<file path="src/rtl/msi_snoop_ctrl.sv">
// Snoop-side MSI coherence initiator: searches the remote cache, writes back or
// invalidates as needed, and returns the line plus the state the requester installs.
module msi_snoop_ctrl (
    input  logic        clk,
    input  logic        rst_n,
    input  logic        req_valid,
    input  logic [1:0]  req_type,
    input  logic [10:0] req_addr,
    output logic        req_ready,
    output logic        rsp_valid,
    output logic [63:0] rsp_data,
    output logic [1:0]  rsp_state,
    output logic        rsp_from_cache,
    output logic        snp_search,
    output logic [10:0] snp_boci,
    output logic        snp_invalidate,
    input  logic        snp_found,
    input  logic [1:0]  snp_state,
    input  logic [4:0]  snp_tag,
    input  logic [63:0] snp_line,
    output logic        mem_re,
    output logic        mem_we,
    output logic [10:0] mem_addr,
    output logic [63:0] mem_wdata,
    input  logic [63:0] mem_rdata,
    input  logic        mem_rdy,
    output logic [15:0] inv_count
);
    localparam logic [1:0] ST_S   = 2'b01;
    localparam logic [1:0] ST_M   = 2'b10;
    localparam logic [1:0] T_RD   = 2'd0;
    localparam logic [1:0] T_UPGR = 2'd2;

    typedef enum logic [2:0] {
        S_IDLE   = 3'd0,
        S_SEARCH = 3'd1,
        S_WB     = 3'd2,
        S_INV    = 3'd3,
        S_MEMRD  = 3'd4,
        S_RESP   = 3'd5
    } state_t;

    state_t      state_r;
    logic [1:0]  type_r;
    logic [10:0] addr_r;
    logic [63:0] line_r;
    logic        hit_r;
    logic        remote_hit_s;

    function automatic logic [15:0] sat_inc(input logic [15:0] v);
        sat_inc = (v == 16'hFFFF) ? 16'hFFFF : (v + 16'd1);
    endfunction

    function automatic logic [1:0] install_state(input logic [1:0] t);
        install_state = (t == T_RD) ? ST_S : ST_M;
    endfunction

    // The remote search is indexed by addr[5:0] only, so the tag must match too.
    assign remote_hit_s = snp_found & (snp_tag == addr_r[10:6]);

    // Controller FSM; every output is registered and defaults to idle each cycle.
    always_ff @(posedge clk or negedge rst_n) begin
        if (!rst_n) begin
            state_r        <= S_IDLE;
            type_r         <= 2'd0;
            addr_r         <= 11'd0;
            line_r         <= 64'd0;
            hit_r          <= 1'b0;
            req_ready      <= 1'b1;
            rsp_valid      <= 1'b0;
            rsp_data       <= 64'd0;
            rsp_state      <= 2'd0;
            rsp_from_cache <= 1'b0;
            snp_search     <= 1'b0;
            snp_boci       <= 11'd0;
            snp_invalidate <= 1'b0;
            mem_re         <= 1'b0;
            mem_we         <= 1'b0;
            mem_addr       <= 11'd0;
            mem_wdata      <= 64'd0;
            inv_count      <= 16'd0;
        end else begin
            req_ready      <= 1'b0;
            rsp_valid      <= 1'b0;
            rsp_data       <= 64'd0;
            rsp_state      <= 2'd0;
            rsp_from_cache <= 1'b0;
            snp_search     <= 1'b0;
            snp_boci       <= 11'd0;
            snp_invalidate <= 1'b0;
            mem_re         <= 1'b0;
            mem_we         <= 1'b0;
            mem_addr       <= 11'd0;
            mem_wdata      <= 64'd0;
            case (state_r)
                S_IDLE: begin
                    if (req_valid) begin
                        type_r     <= (req_type == 2'd3) ? T_RD : req_type;
                        addr_r     <= req_addr;
                        snp_search <= 1'b1;
                        snp_boci   <= req_addr;
                        state_r    <= S_SEARCH;
                    end else begin
                        req_ready <= 1'b1;
                    end
                end
                S_SEARCH: begin
                    line_r <= snp_line;
                    hit_r  <= remote_hit_s;
                    if (remote_hit_s && (snp_state == ST_M) && (type_r != T_UPGR)) begin
                        mem_we    <= 1'b1;
                        mem_addr  <= addr_r;
                        mem_wdata <= snp_line;
                        state_r   <= S_WB;
                    end else if (remote_hit_s && (type_r != T_RD)) begin
                        snp_invalidate <= 1'b1;
                        snp_boci       <= addr_r;
                        state_r        <= S_INV;
                    end else if (remote_hit_s || (type_r == T_UPGR)) begin
                        // Shared read forward, or an upgrade nobody else holds.
                        rsp_valid      <= 1'b1;
                        rsp_state      <= install_state(type_r);
                        rsp_data       <= (type_r == T_UPGR) ? 64'd0 : snp_line;
                        rsp_from_cache <= remote_hit_s & (type_r != T_UPGR);
                        state_r        <= S_RESP;
                    end else begin
                        mem_re   <= 1'b1;
                        mem_addr <= addr_r;
                        state_r  <= S_MEMRD;
                    end
                end
                S_WB: begin
                    if (mem_rdy) begin
                        // The remote port cannot downgrade, so even a read invalidates it.
                        snp_invalidate <= 1'b1;
                        snp_boci       <= addr_r;
                        state_r        <= S_INV;
                    end else begin
                        mem_we    <= 1'b1;
                        mem_addr  <= addr_r;
                        mem_wdata <= line_r;
                    end
                end
                S_INV: begin
                    inv_count      <= sat_inc(inv_count);
                    rsp_valid      <= 1'b1;
                    rsp_state      <= install_state(type_r);
                    rsp_data       <= (type_r == T_UPGR) ? 64'd0 : line_r;
                    rsp_from_cache <= hit_r & (type_r != T_UPGR);
                    state_r        <= S_RESP;
                end
                S_MEMRD: begin
                    if (mem_rdy) begin
                        line_r         <= mem_rdata;
                        rsp_valid      <= 1'b1;
                        rsp_state      <= install_state(type_r);
                        rsp_data       <= mem_rdata;
                        rsp_from_cache <= 1'b0;
                        state_r        <= S_RESP;
                    end else begin
                        mem_re   <= 1'b1;
                        mem_addr <= addr_r;
                    end
                end
                S_RESP: begin
                    req_ready <= 1'b1;
                    state_r   <= S_IDLE;
                end
                default: begin
                    req_ready <= 1'b1;
                    state_r   <= S_IDLE;
                end
            endcase
        end
    end
endmodule

</file>
<file path="config.mk">
export PLATFORM = asap7
export DESIGN_NAME = msi_snoop_ctrl
export DESIGN_NICKNAME = d
export VERILOG_FILES = /design/src/rtl/msi_snoop_ctrl.sv
export SDC_FILE = /design/constraint.sdc
export NUM_CORES = 1
export LEC_CHECK = 0
export ABC_AREA = 1
export ABC_CLOCK_PERIOD_IN_PS = 290
export BUFFER_PORTS_ARGS = -buffer_cell BUFx2_ASAP7_75t_R
export CAP_MARGIN = 20
export CELL_PAD_IN_SITES_DETAIL_PLACEMENT = 2
export CELL_PAD_IN_SITES_GLOBAL_PLACEMENT = 2
export CORE_MARGIN = 3
export CORE_UTILIZATION = 33
export CORNER = TC
export DETAILED_ROUTE_END_ITERATION = 16
export MAX_ROUTING_LAYER = M5
export PLACE_DENSITY_LB_ADDON = 0.1
export SLEW_MARGIN = 20
export SYNTH_ARGS = -nofsm -noshare
export SYNTH_HDL_FRONTEND = slang
export SYNTH_SLANG_ARGS = --single-unit
</file>
<file path="constraint.sdc">
# times in ps, capacitances in fF
create_clock -name clk -period 290 [get_ports clk]
set_clock_uncertainty 10 [all_clocks]
set_input_delay 43.5 -clock clk [delete_from_list [all_inputs] [get_ports clk]]
set_output_delay 43.5 -clock clk [all_outputs]
set_load 2 [all_outputs]
</file>
# == Yosys cells after proc, flatten, opt, wreduce, memory -nomap -nowiden ==
# Cells that the tools add are included.
# totals
regBits,256
input_bits,153
out_inout_bits,175
# classes
n_addsub,1
n_eq_ne,13
mux,60
bitwise,3
reduce_logical,13
# op_table
op,count
$mux W64,9
$pmux W64 S2,2
$pmux W64 S3,1
$mux W11,8
$pmux W11 S3,1
$pmux W11 S2,1
$mux W1,18
$add A16 B1 Y16 const B,1
$eq A16 B16 Y1 const B,1
$mux W16,1
$mux W3,5
$pmux W3 S5,1
$mux W2,6
$pmux W1 S2,5
$ne A2 B2 Y1 const B,4
$eq A2 B2 Y1 const B,3
$eq A3 B2 Y1 const B,2
$pmux W2 S3,1
$eq A5 B5 Y1,1
$reduce_and A2 Y1,2
$reduce_bool A2 Y1,2
$reduce_or A4 Y1,1
$and A1 B1 Y1,3
$eq A3 B1 Y1 const B,1
8 further kinds,10

# == Logic depth before layout (Yosys ltp) ==
# Gate-level depths: netlist (run 1).
# logic_depth
word_depth,7
mapped_depth,9
depth_no_buf,9

# == Worst setup path before layout (run 1) ==
# Ideal clock, no wire load.
# synth_path
kind,reg2reg
startpoint,reg addr_r[7]
endpoint,reg rsp_data[10]
arrival_ps,253.3
t_required_ps,254.8
path_slack_ps,1.5
path_stages_with_launch,9
n_path_buf,2
period_less_slack_ps,288.5
cell_sequence,DFFASRHQNx1 XOR2x2 NAND3x2 NOR2x2 AOI21x1 NAND3x1 BUFx6f BUFx12f OAI21x1
# synth_via
elab_chain_len,7
elab_cells_between_ends,10
# synth_lines
item,line_no,source
start: declaration,45,logic [10:0] addr_r;
start signal: assignment,99,addr_r <= req_addr;
$eq A5 B5 Y1 *,59,assign remote_hit_s = snp_found & (snp_tag == addr_r[10:6]);
$and A1 B1 Y1 *,59,
$logic_or A1 B1 Y1,119,end else if (remote_hit_s || (type_r == T_UPGR)) begin
$mux W64,119,
$mux W64,115,end else if (remote_hit_s && (type_r != T_RD)) begin
$mux W64 *,110,if (remote_hit_s && (snp_state == ST_M) && (type_r != T_UPGR)) begin
$pmux W64 S3 *,95,case (state_r)
end signal: assignment,123,rsp_data <= (type_r == T_UPGR) ? 64'd0 : snp_line;
end signal: assignment,148,rsp_data <= (type_r == T_UPGR) ? 64'd0 : line_r;
end signal: assignment,157,rsp_data <= mem_rdata;
end: declaration,11,"output logic [63:0] rsp_data,"
# Mark *: on every way between the ends. The rest lies on a longest branch, timed or not.
# A chain may end at the register's enable or synchronous reset.

# == Final worst setup path (run 1) ==
# layout_path
startpoint,reg addr_r[7]
endpoint,reg rsp_data[27]
# Same word-level chain as after synthesis.

==> results of run 1 <==
[cell type report]
type / instances / area, um^2 / area share
Sequential cell: 256 / 97.04 / 0.3587
Multi-Input combinational cell: 705 / 73.35 / 0.2711
Timing Repair Buffer: 754 / 62.14 / 0.2297
Inverter: 351 / 15.44 / 0.05707
Tie cell: 256 / 11.20 / 0.04139
Clock buffer: 24 / 6.094 / 0.02253
Tap cell: 176 / 5.132 / 0.01897
Clock inverter: 1 / 0.1458 / 0.0005389
[where the power goes]
| group | switching (mW) | internal (mW) |
|---|---|---|
| registers | 0.147 | 1.11 |
| logic | 1.06 | 0.809 |
| clock network | 0.379 | 0.440 |
| total | 1.58 | 2.36 |
[critical path, stage by stage, from the launching register on]
cell         delay [ps]
DFFASRHQNx1          65
BUFx3                24
XNOR2x2              35
NOR3x1               15
NAND2x1              14
NOR2x1               20
NAND3x2              15
BUFx6f               22
BUFx12f              21
OAI21x1              19
[sequential cells by signal, indices dropped and copies added (netlist names), 2 cells and up]
register	count
rsp_state	2
inv_count	16
type_r	2
mem_wdata	64
mem_addr	11
state_r	3
snp_boci	11
rsp_data	64
line_r	64
addr_r	11
[path summary, 6_finish.rpt]
path                          startpoint  slack, ps  cells past startpoint           end
max                            addr_r[7]         -9                      9  rsp_data[27]
min                        mem_rdata[49]          6                      5  rsp_data[49]
max reg2reg                    addr_r[7]         -9                      9  rsp_data[27]
min reg2reg                    addr_r[0]         45                      1   snp_boci[0]
max in group asynchronous          rst_n        135                      7     type_r[1]
min in group asynchronous          rst_n         11                      4     req_ready
[logic make-up (layout without fill, tap and decap cells)]
| kind of cell | Yosys count | after routing | share of synthesized area |
|---|---|---|---|
| buffers and inverters | 423 | 1130 | 0.1210 |
| AOI/OAI and AO/OA | 384 | 384 | 0.2195 |
| and+or+nand+nor | 309 | 309 | 0.1481 |
| DFF | 256 | 256 | 0.5012 |
| xor gates and xnor gates | 12 | 12 | 0.009940 |
| other | 1 | 256 | 0.0002259 |
[stage by stage]
step | TNS [ps] | power (mW) | hold slack [ps] | util
global placement | -373.3 | 2.978 | 48.39 | 0.4131
global route | -749.4 | 4.110 | 1.613 | 0.4707
finish | -117.7 | 3.940 | 5.560 | 0.4707
floorplan | 0 | 2.581 | 6.832 | -
detailed placement | -518.2 | 2.997 | 46.39 | 0.4131
CTS | -6.862 | 3.916 | 0.07243 | 0.4647
[metal layers]
metal / vias up / share of wire
M1: 5894 / -
M2: 8946 / 0.39
M3: 720 / 0.48
M4: 207 / 0.081
M5: 0 / 0.044
M6: 0 / 0
M7: - / 0
[placed cells by master, fill, tap and decap left out, drive strengths merged, types with 2 or more instances in the layout]
master,synthesis,layout
DFFASRHQN,256,256
NOR3,3,3
OR3,15,15
AOI22,64,64
OA21,4,4
AND3,19,19
AND2,6,6
BUF,72,778
NOR2,155,155
AO21,146,146
INV,351,352
XNOR2,5,5
TIEHI,1,256
AOI21,6,6
OR4,3,3
AO32,2,2
OAI21,157,157
NAND2,101,101
XOR2,7,7
AO22,3,3
NAND3,6,6
[timing repair]
action / CTS / global route
pin swaps: 2 / 8
setup buffers: 4 / 9
hold buffers: 309 / 0
hold endpoints to repair: 269 / 0
resized for setup: 9 / 24
cloned: 0 / 3
setup endpoints to repair: 87 / 143
==> summary.txt, run 1 <==
Status
  – Outcome: finished with violations
  – Failing checks: setup timing

Routing
  – DRT antenna net count: 0
  – Iter 0 DRT Violations: 250
  – Drt wl/cell: 2.616 um
  – Residual DRC: 0
  – DR WL M3: around 3.2 mm
  – Drt pass-1 iters: 4
  – Via count: between 15000 and 20000
  – Wire length on M2: 2.574 mm
  – Total Wirelength: 6.599 mm
  – Vias/cell: 6.249
  – M4 WL: between 500 and 600 um

Global route
  – Largest net degree at the start of global routing: 50
  – Busiest grt layer: M2
  – Vias in the first global route: approximately 16000
  – All-Layer GR Usage: 0.1090
  – Total congestion overflow: 0
  – Grt M2 use: 0.1804
  – M3 Use GR: 0.1765
  – First-pass GRT wire length: 9.697 mm
  – GR Util M4: 0.02806

Clock network
  – Clk root buf: BUFx8
  – Clk slew on worst S/H paths: 15 ps
  – H-tree Lvls: 1
  – CTS Buf Count: 17
  – CTS tree: built
  – Clock latency on the worst-skew pair: 86 ps
  – CTS sink count: 256
  – Clock buffer depth: 3

Place
  – Dpl cells: 2171
  – Port bufs: roughly 330
  – RePlAce Congestion: between 0.5 and 0.6
  – Cell Area, Placed: 237.5 um^2
  – Setup WS pre-CTS: -13.15 ps
  – Hpwl dp: roughly 4.8 mm

Finish
  – Diodes inserted: 0
  – Nets: 2494
  – Final std cells w/o fill: around 2500
  – Fin area: roughly 270 um^2
  – Synth-to-Final Area Change: 39.73%
  – Fillers: 3923
  – Share of layout cells above drive strength 1: 0.3498

Power
  – Worst VDD drop: between 4000 and 5000 uV
  – Leakage power: ~220 nW
  – Pwr dens: 14560 nW/um^2

Setup path
  – Critical Path Sink Type: flop
  – Crit Path Class: flop to flop
  – CP required: 342 ps
  – CP max FO: 18
  – Crit path launch type: flop
  – CP Data Arrival Time: between 300 and 400 ps

Job
  – Number of max-cap violations: 0

STA
  – Hold Vio Cnt, Final: 0
  – Fmax achieved: 3343 MHz
  – RSZ-0062 raised after global routing: true
  – # setup viols final: 41
  – Slew at the pin with the worst max-slew slack: 80.85 ps
  – Min setup slack post-route: -9.090 ps
  – Crit share post-route: 1.031
  – Slew HR: 0.7473
  – Fin. max-slew vios: 0
  – Tmin final: 299.1 ps

Yosys
  – Most common cell in the synthesized netlist: INVx1
  – Leading area contributor after synthesis: DFFASRHQNx1
  – Ranking of synthesized cells by area: DFFASRHQNx1 (50%), OAI21x1 (9.5%), INVx1 (7.8%)
  – Count of cell types in the netlist: 32
  – Main synth FF type: DFFASRHQNx1
  – Synth warnings: 1
  – Register area share after synthesis: 0.5012
  – Mapped Cells: 1385
  – #FFs+latches synth: 256
  – Synthesized area per cell: 0.1398 um^2
  – Synthesized cell area: 193.6 um^2
  – Synth top area share: 0.5012
  – Ys async rst share: 1.000
  – Synth cell count leaders: INVx1 (346), DFFASRHQNx1 (256), OAI21x1 (157)

Floorplan
  – Initial Util: 0.3368
  – Top Ports: 328
  – Die Width: between 30 and 40 um
  – DIE AREA: around 900 um^2
  – Num rows: 88
  – DIE HEIGHT: 30.22 um
  – CORE AREA: 574.8 um^2

Hold path
  – Min-Delay Path Class: input pin to flop
Power figures use the tool's default switching activity.
==> inputs of run 2 (changes only) <==
RECOVER_POWER = 100   (was not set)
==> summary.txt, run 2 (synthesis results as in run 1) <==
Floorplan
  – Num rows: 88
  – Top Ports: 328
  – CORE AREA: 574.8 um^2
  – Die Width: 30.22 um
  – DIE AREA: around 900 um^2
  – DIE HEIGHT: 30.22 um
  – Initial Util: 0.3368

Setup path
  – Crit Path Class: flop to flop
  – CP cell instances: BUFx3 -> XNOR2x2 -> NOR3x1 -> NAND2x1 -> NOR2x1 -> NAND3x2 -> BUFx6f -> BUFx12f -> OAI21x1
  – Critical path startpoint: addr_r[7]
  – CP Data Arrival Time: 349 ps
  – Worst flop-to-flop path startpoint: addr_r[7]
  – Crit path launch type: flop
  – WP buf/inv: 3
  – Worst path slowest cell: DFFASRHQNx1
  – Critical Path Sink Type: flop
  – Crit path max-delay family: buffers and inverters
  – Largest stage delay, worst path: 65 ps
  – CP required: 342 ps
  – CP max FO: 18

Routing
  – Drt wl/cell: 2.620 um
  – Total Wirelength: between 6 and 7 mm
  – Vias/cell: roughly 6.3
  – Wire length on M2: 2.580 mm
  – Iter 0 DRT Violations: 260
  – Residual DRC: 0
  – DR WL M3: 3.191 mm
  – M4 WL: 542 um
  – Via count: 15780
  – Drt pass-1 iters: 4
  – DRT antenna net count: 0

Status
  – Outcome: finished with violations
  – Failing checks: setup timing

Power
  – Worst VDD drop: 4774 uV
  – Pwr dens: 14620 nW/um^2
  – Leakage power: 212.1 nW

STA
  – Crit share post-route: 1.026
  – Min setup slack post-route: -7.403 ps
  – # setup viols final: 42
  – Tmin final: 297.4 ps
  – TNS Setup: -109.3 ps
  – Final hold slack: 5.619 ps
  – RSZ-0062 raised after global routing: true
  – Hold Vio Cnt, Final: 0
  – Slew HR: 0.4394
  – Slew at the pin with the worst max-slew slack: 179.4 ps
  – Fmax achieved: around 3400 MHz
  – Fin. max-slew vios: 0

Clock network
  – Clk slew on worst S/H paths: 15 ps
  – CTS Buf Count: 17
  – Clock buffer depth: 3
  – H-tree Lvls: 1
  – Clock latency on the worst-skew pair: 86 ps
  – CTS sink count: 256
  – CTS tree: built
  – Clk root buf: BUFx8

Place
  – Cell Area, Placed: 237.5 um^2
  – Hpwl dp: 4.762 mm
  – Setup WS pre-CTS: -13.15 ps
  – Port bufs: approximately 330
  – RePlAce Congestion: ~0.59

Finish
  – Nets: 2494
  – Most frequent cells in the layout: BUFx2 (660), INVx1 (347), DFFASRHQNx1 (256), TIEHIx1 (256), OAI21x1 (157)
  – Share of layout cells above drive strength 1: 0.3494
  – Top Registers: line_r: 64 flops, mem_wdata: 64 flops, rsp_data: 64 flops
  – Fin area: 268.9 um^2
  – Fillers: 3938
  – Most common library cell in the layout ignoring fill and taps: BUFx2
  – Diodes inserted: 0
  – Synth-to-Final Area Change: 38.87%

Global route
  – Largest net degree at the start of global routing: 50
  – First-pass GRT wire length: 9.697 mm
  – Total congestion overflow: 0
  – Busiest grt layer: M2
  – All-Layer GR Usage: 0.1090
  – Vias in the first global route: about 16000
  – Grt M2 use: 0.1804
  – GR Util M4: 0.02806
  – M3 Use GR: 0.1765

Hold path
  – Min-Delay Path Class: input pin to flop
  – Hold_sp: mem_rdata[49]

Job
  – Number of max-cap violations: 0
-- run 2: changes by cell type in the layout (fill, tap and decap cells not counted) --
cell,change
INVx1,+1
BUFx8,-1
BUFx3,-10
BUFx12f,-2
INVx2,-1
BUFx24,-1
BUFx6f,-9
BUFx2,+23
-- run 2: final timing paths --
check,end,slack (ps),depth (start not counted)
max,rsp_data[27],-7,9
min,rsp_data[49],6,5
max reg2reg,rsp_data[27],-7,9
min reg2reg,snp_boci[0],45,1
max in group asynchronous,type_r[1],40,7
min in group asynchronous,req_ready,21,4
-- run 2: final cells by class --
type                            instances  area, um^2  share of cell area
Clock inverter                          1      0.1458           0.0005422
Inverter                              351       15.43             0.05737
Tap cell                              176       5.132             0.01909
Clock buffer                           24       6.094             0.02267
Multi-Input combinational cell        705       73.35              0.2728
Tie cell                              256       11.20             0.04164
Sequential cell                       256       97.04              0.3609
Timing Repair Buffer                  754       60.49              0.2250
-- run 2: repair_timing --
item                                    4_1_cts  5_1_grt
hold buffers                                309        0
resized for setup                             9       24
pin swaps                                     2        8
endpoints found under the setup margin       87      143
hold endpoints to repair                    269        0
setup buffers                                 4        9
gates cloned                                  0        3
-- run 2: stage by stage --
stage          cells  power, mW  utilization
2_1_floorplan   1640      2.581            -
3_3_place_gp    2171      2.978       0.4131
3_5_place_dp    2171      2.997       0.4131
4_1_cts         2509      3.916       0.4647
5_1_grt         2523      4.102       0.4678
6_report        2523      3.932       0.4678
-- run 2: worst register-to-register path, delay by kind of cell (launching register included) --
kind | cells | stage delay (ps)
flip-flops | 1 | 65
buffers and inverters | 3 | 70
XOR/XNOR | 1 | 35
AO/OA/AOI/OAI | 1 | 30
AND/OR/NAND/NOR | 4 | 66
-- run 2: report_power, final --
group | total, mW | internal (mW) | switching [mW]
Sequential | 1.26 | 1.11 | 0.147
Combinational | 1.86 | 0.802 | 1.05
Clock | 0.818 | 0.440 | 0.378
Total | 3.93 | 2.35 | 1.58
-- run 2: layer usage --
layer / up-vias / part of all wire
M1: 5894 / -
M2: 8946 / 0.39
M3: 730 / 0.48
M4: 206 / 0.082
M5: 0 / 0.044
M6: 0 / 0
M7: - / 0
==> inputs of run 3 (changes only) <==
CAP_MARGIN = 15   (was 20)
SETUP_SLACK_MARGIN = 50.0   (was not set)
SKIP_LAST_GASP = 1   (was not set)
==> summary.txt, run 3 (synthesis results as in run 1) <==
Status
  – Outcome: finished with violations
  – Failing checks: setup timing

STA
  – Min setup slack post-route: -8.198 ps
  – Slew at the pin with the worst max-slew slack: 251.8 ps
  – Fmax achieved: 3353 MHz
  – Crit share post-route: 1.028
  – Hold Vio Cnt, Final: 0
  – Fin. max-slew vios: 0
  – Tmin final: around 300 ps
  – Slew HR: 0.2131
  – # setup viols final: 72
  – RSZ-0062 raised after global routing: true

Power
  – Clock power frac: 0.187
  – Pwr dens: 15360 nW/um^2
  – Leakage power: ~250 nW
  – Reg power frac: 0.296
  – Worst VDD drop: 4907 uV
  – Net Sw Frac: 0.4120
  – NetSw: 1.820 mW
  – Combinational power share: 0.517
  – Power consumption: around 4.4 mW
  – Internal power: approximately 2.6 mW

Floorplan
  – CORE AREA: between 500 and 600 um^2
  – Die Width: between 30 and 40 um
  – Initial Util: 0.3368
  – Num rows: 88
  – DIE HEIGHT: 30.22 um
  – Top Ports: 328
  – DIE AREA: between 900 and 1000 um^2

Setup path
  – CP required: roughly 340 ps
  – Crit path launch type: flop
  – CP Data Arrival Time: 350 ps
  – R2R cell count: 9
  – CP max FO: 8
  – Critical path startpoint: addr_r[9]
  – Worst flop-to-flop path startpoint: addr_r[9]
  – Worst path slowest cell: DFFASRHQNx1
  – Worst r2r dst: rsp_data[29]
  – Crit path max-delay family: buffers and inverters
  – Crit Path Class: flop to flop
  – Largest stage delay, worst path: ~60 ps
  – End of the critical path: rsp_data[29]
  – Critical Path Sink Type: flop
  – Worst-case register-to-register setup slack: -8 ps
  – WP buf/inv: 3
  – CP cell instances: BUFx2 -> XNOR2x2 -> NOR3x1 -> NAND2x1 -> NOR2x1 -> NAND3x1 -> BUFx6f -> BUFx12f -> OAI21x1
  – CP Depth: 9

Clock network
  – CTS tree: built
  – Clk root buf: BUFx8
  – H-tree Lvls: 1
  – CTS Buf Count: 17
  – Clk slew on worst S/H paths: about 16 ps
  – Clock latency on the worst-skew pair: 88 ps
  – CTS sink count: about 260
  – Clock buffer depth: 3

Finish
  – Nets: 2555
  – Diodes inserted: 0
  – Top Registers: line_r: 64 flops, mem_wdata: 64 flops, rsp_data: 64 flops
  – Most common library cell in the layout ignoring fill and taps: BUFx2
  – Synth-to-Final Area Change: 48.49%
  – Share of layout cells above drive strength 1: 0.4121
  – Most frequent cells in the layout: BUFx2 (643), INVx1 (333), DFFASRHQNx1 (256), TIEHIx1 (256), OAI21x1 (157)
  – Final Util: 0.5002

Place
  – RePlAce Congestion: 0.5880
  – Port bufs: 327
  – Hpwl dp: 4.638 mm

Routing
  – Residual DRC: 0
  – DR WL M3: 3.578 mm
  – Iter 0 DRT Violations: 256
  – Drt wl/cell: ~2.8 um
  – Wire length on M2: 2.783 mm
  – DRT antenna net count: 0
  – Vias/cell: between 6 and 7
  – Drt pass-1 iters: 4
  – M4 WL: 616 um
  – Total Wirelength: a little over 7 mm
  – Max layer used: M5
  – Via count: 16520

Global route
  – All-Layer GR Usage: 0.1180
  – Vias in the first global route: 16330
  – First-pass GRT wire length: approximately 10 mm
  – Total congestion overflow: 0
  – Largest net degree at the start of global routing: 52

Hold path
  – Min-Delay Path Class: input pin to flop

Job
  – Number of max-cap violations: 0
## run 3: worst min-delay path by stage
stage	slack (ps)	start	depth (start not counted)	end
floorplan	7	rst_n	0	req_ready
global placement	47	rst_n	1	snp_boci[2]
detailed placement	48	rst_n	1	addr_r[5]
CTS	0.08	mem_rdata[10]	4	line_r[10]
global route	1	mem_rdata[37]	5	rsp_data[37]
finish	4	mem_rdata[14]	5	rsp_data[14]
## run 3: power by group through the flow
| stage | combinational, mW | sequential, mW | clock [mW] |
|---|---|---|---|
| 2_1_floorplan | 1.42 | 1.28 | 0 |
| 3_3_place_gp | 1.72 | 1.29 | 0 |
| 3_5_place_dp | 1.74 | 1.29 | 0 |
| 4_1_cts | 2.22 | 1.31 | 0.836 |
| 5_1_grt | 2.39 | 1.32 | 0.865 |
| 6_report | 2.28 | 1.31 | 0.826 |
## run 3: layer usage
metal / GRT usage / vias up
M7: - / -
M2: 0.1988 / 9473
M6: - / 0
M3: 0.1893 / 818
M1: - / 6019
M5: 0.02266 / 0
M4: 0.02909 / 207
## run 3: tightest hold or removal path, cell delays in order
cell	delay, ps
BUFx2	15
BUFx2	19
BUFx2	19
AOI22x1	11
OAI21x1	8
## run 3: through the flow
stage                     setup WS (ps)  cells  TNS (ps)  instance area (um^2)  hold WS (ps)
after CTS                        -3.835   2556    -75.99                 284.3       0.07808
after global placement           -5.633   2152    -35.83                 237.5         46.98
after global routing             -15.19   2588     -1466                 287.5         1.344
after floorplan                   3.432   1640         0                 208.3         6.832
after detailed placement         -8.317   2152    -199.5                 237.5         48.07
final                            -8.198   2588    -242.0                 287.5         4.258
## run 3: what timing repair did
| item | CTS | global route |
|---|---|---|
| hold buffers | 305 | 0 |
| setup endpoints to repair | 291 | 359 |
| gates cloned | 23 | 4 |
| gates resized for setup | 240 | 104 |
| hold endpoints to repair | 264 | 0 |
| setup buffers | 47 | 28 |
| pin swaps | 52 | 35 |
## run 3: layout make-up
type / instances / area (um^2)
Sequential cell: 256 / 97.04
Inverter: 351 / 15.79
Clock inverter: 3 / 0.2916
Fill cell: 3995 / 287.3
Tap cell: 176 / 5.132
Multi-Input combinational cell: 705 / 79.24
Timing Repair Buffer: 813 / 72.58
Tie cell: 256 / 11.20
Timing Repair inverter: 2 / 0.1604
Clock buffer: 26 / 6.080
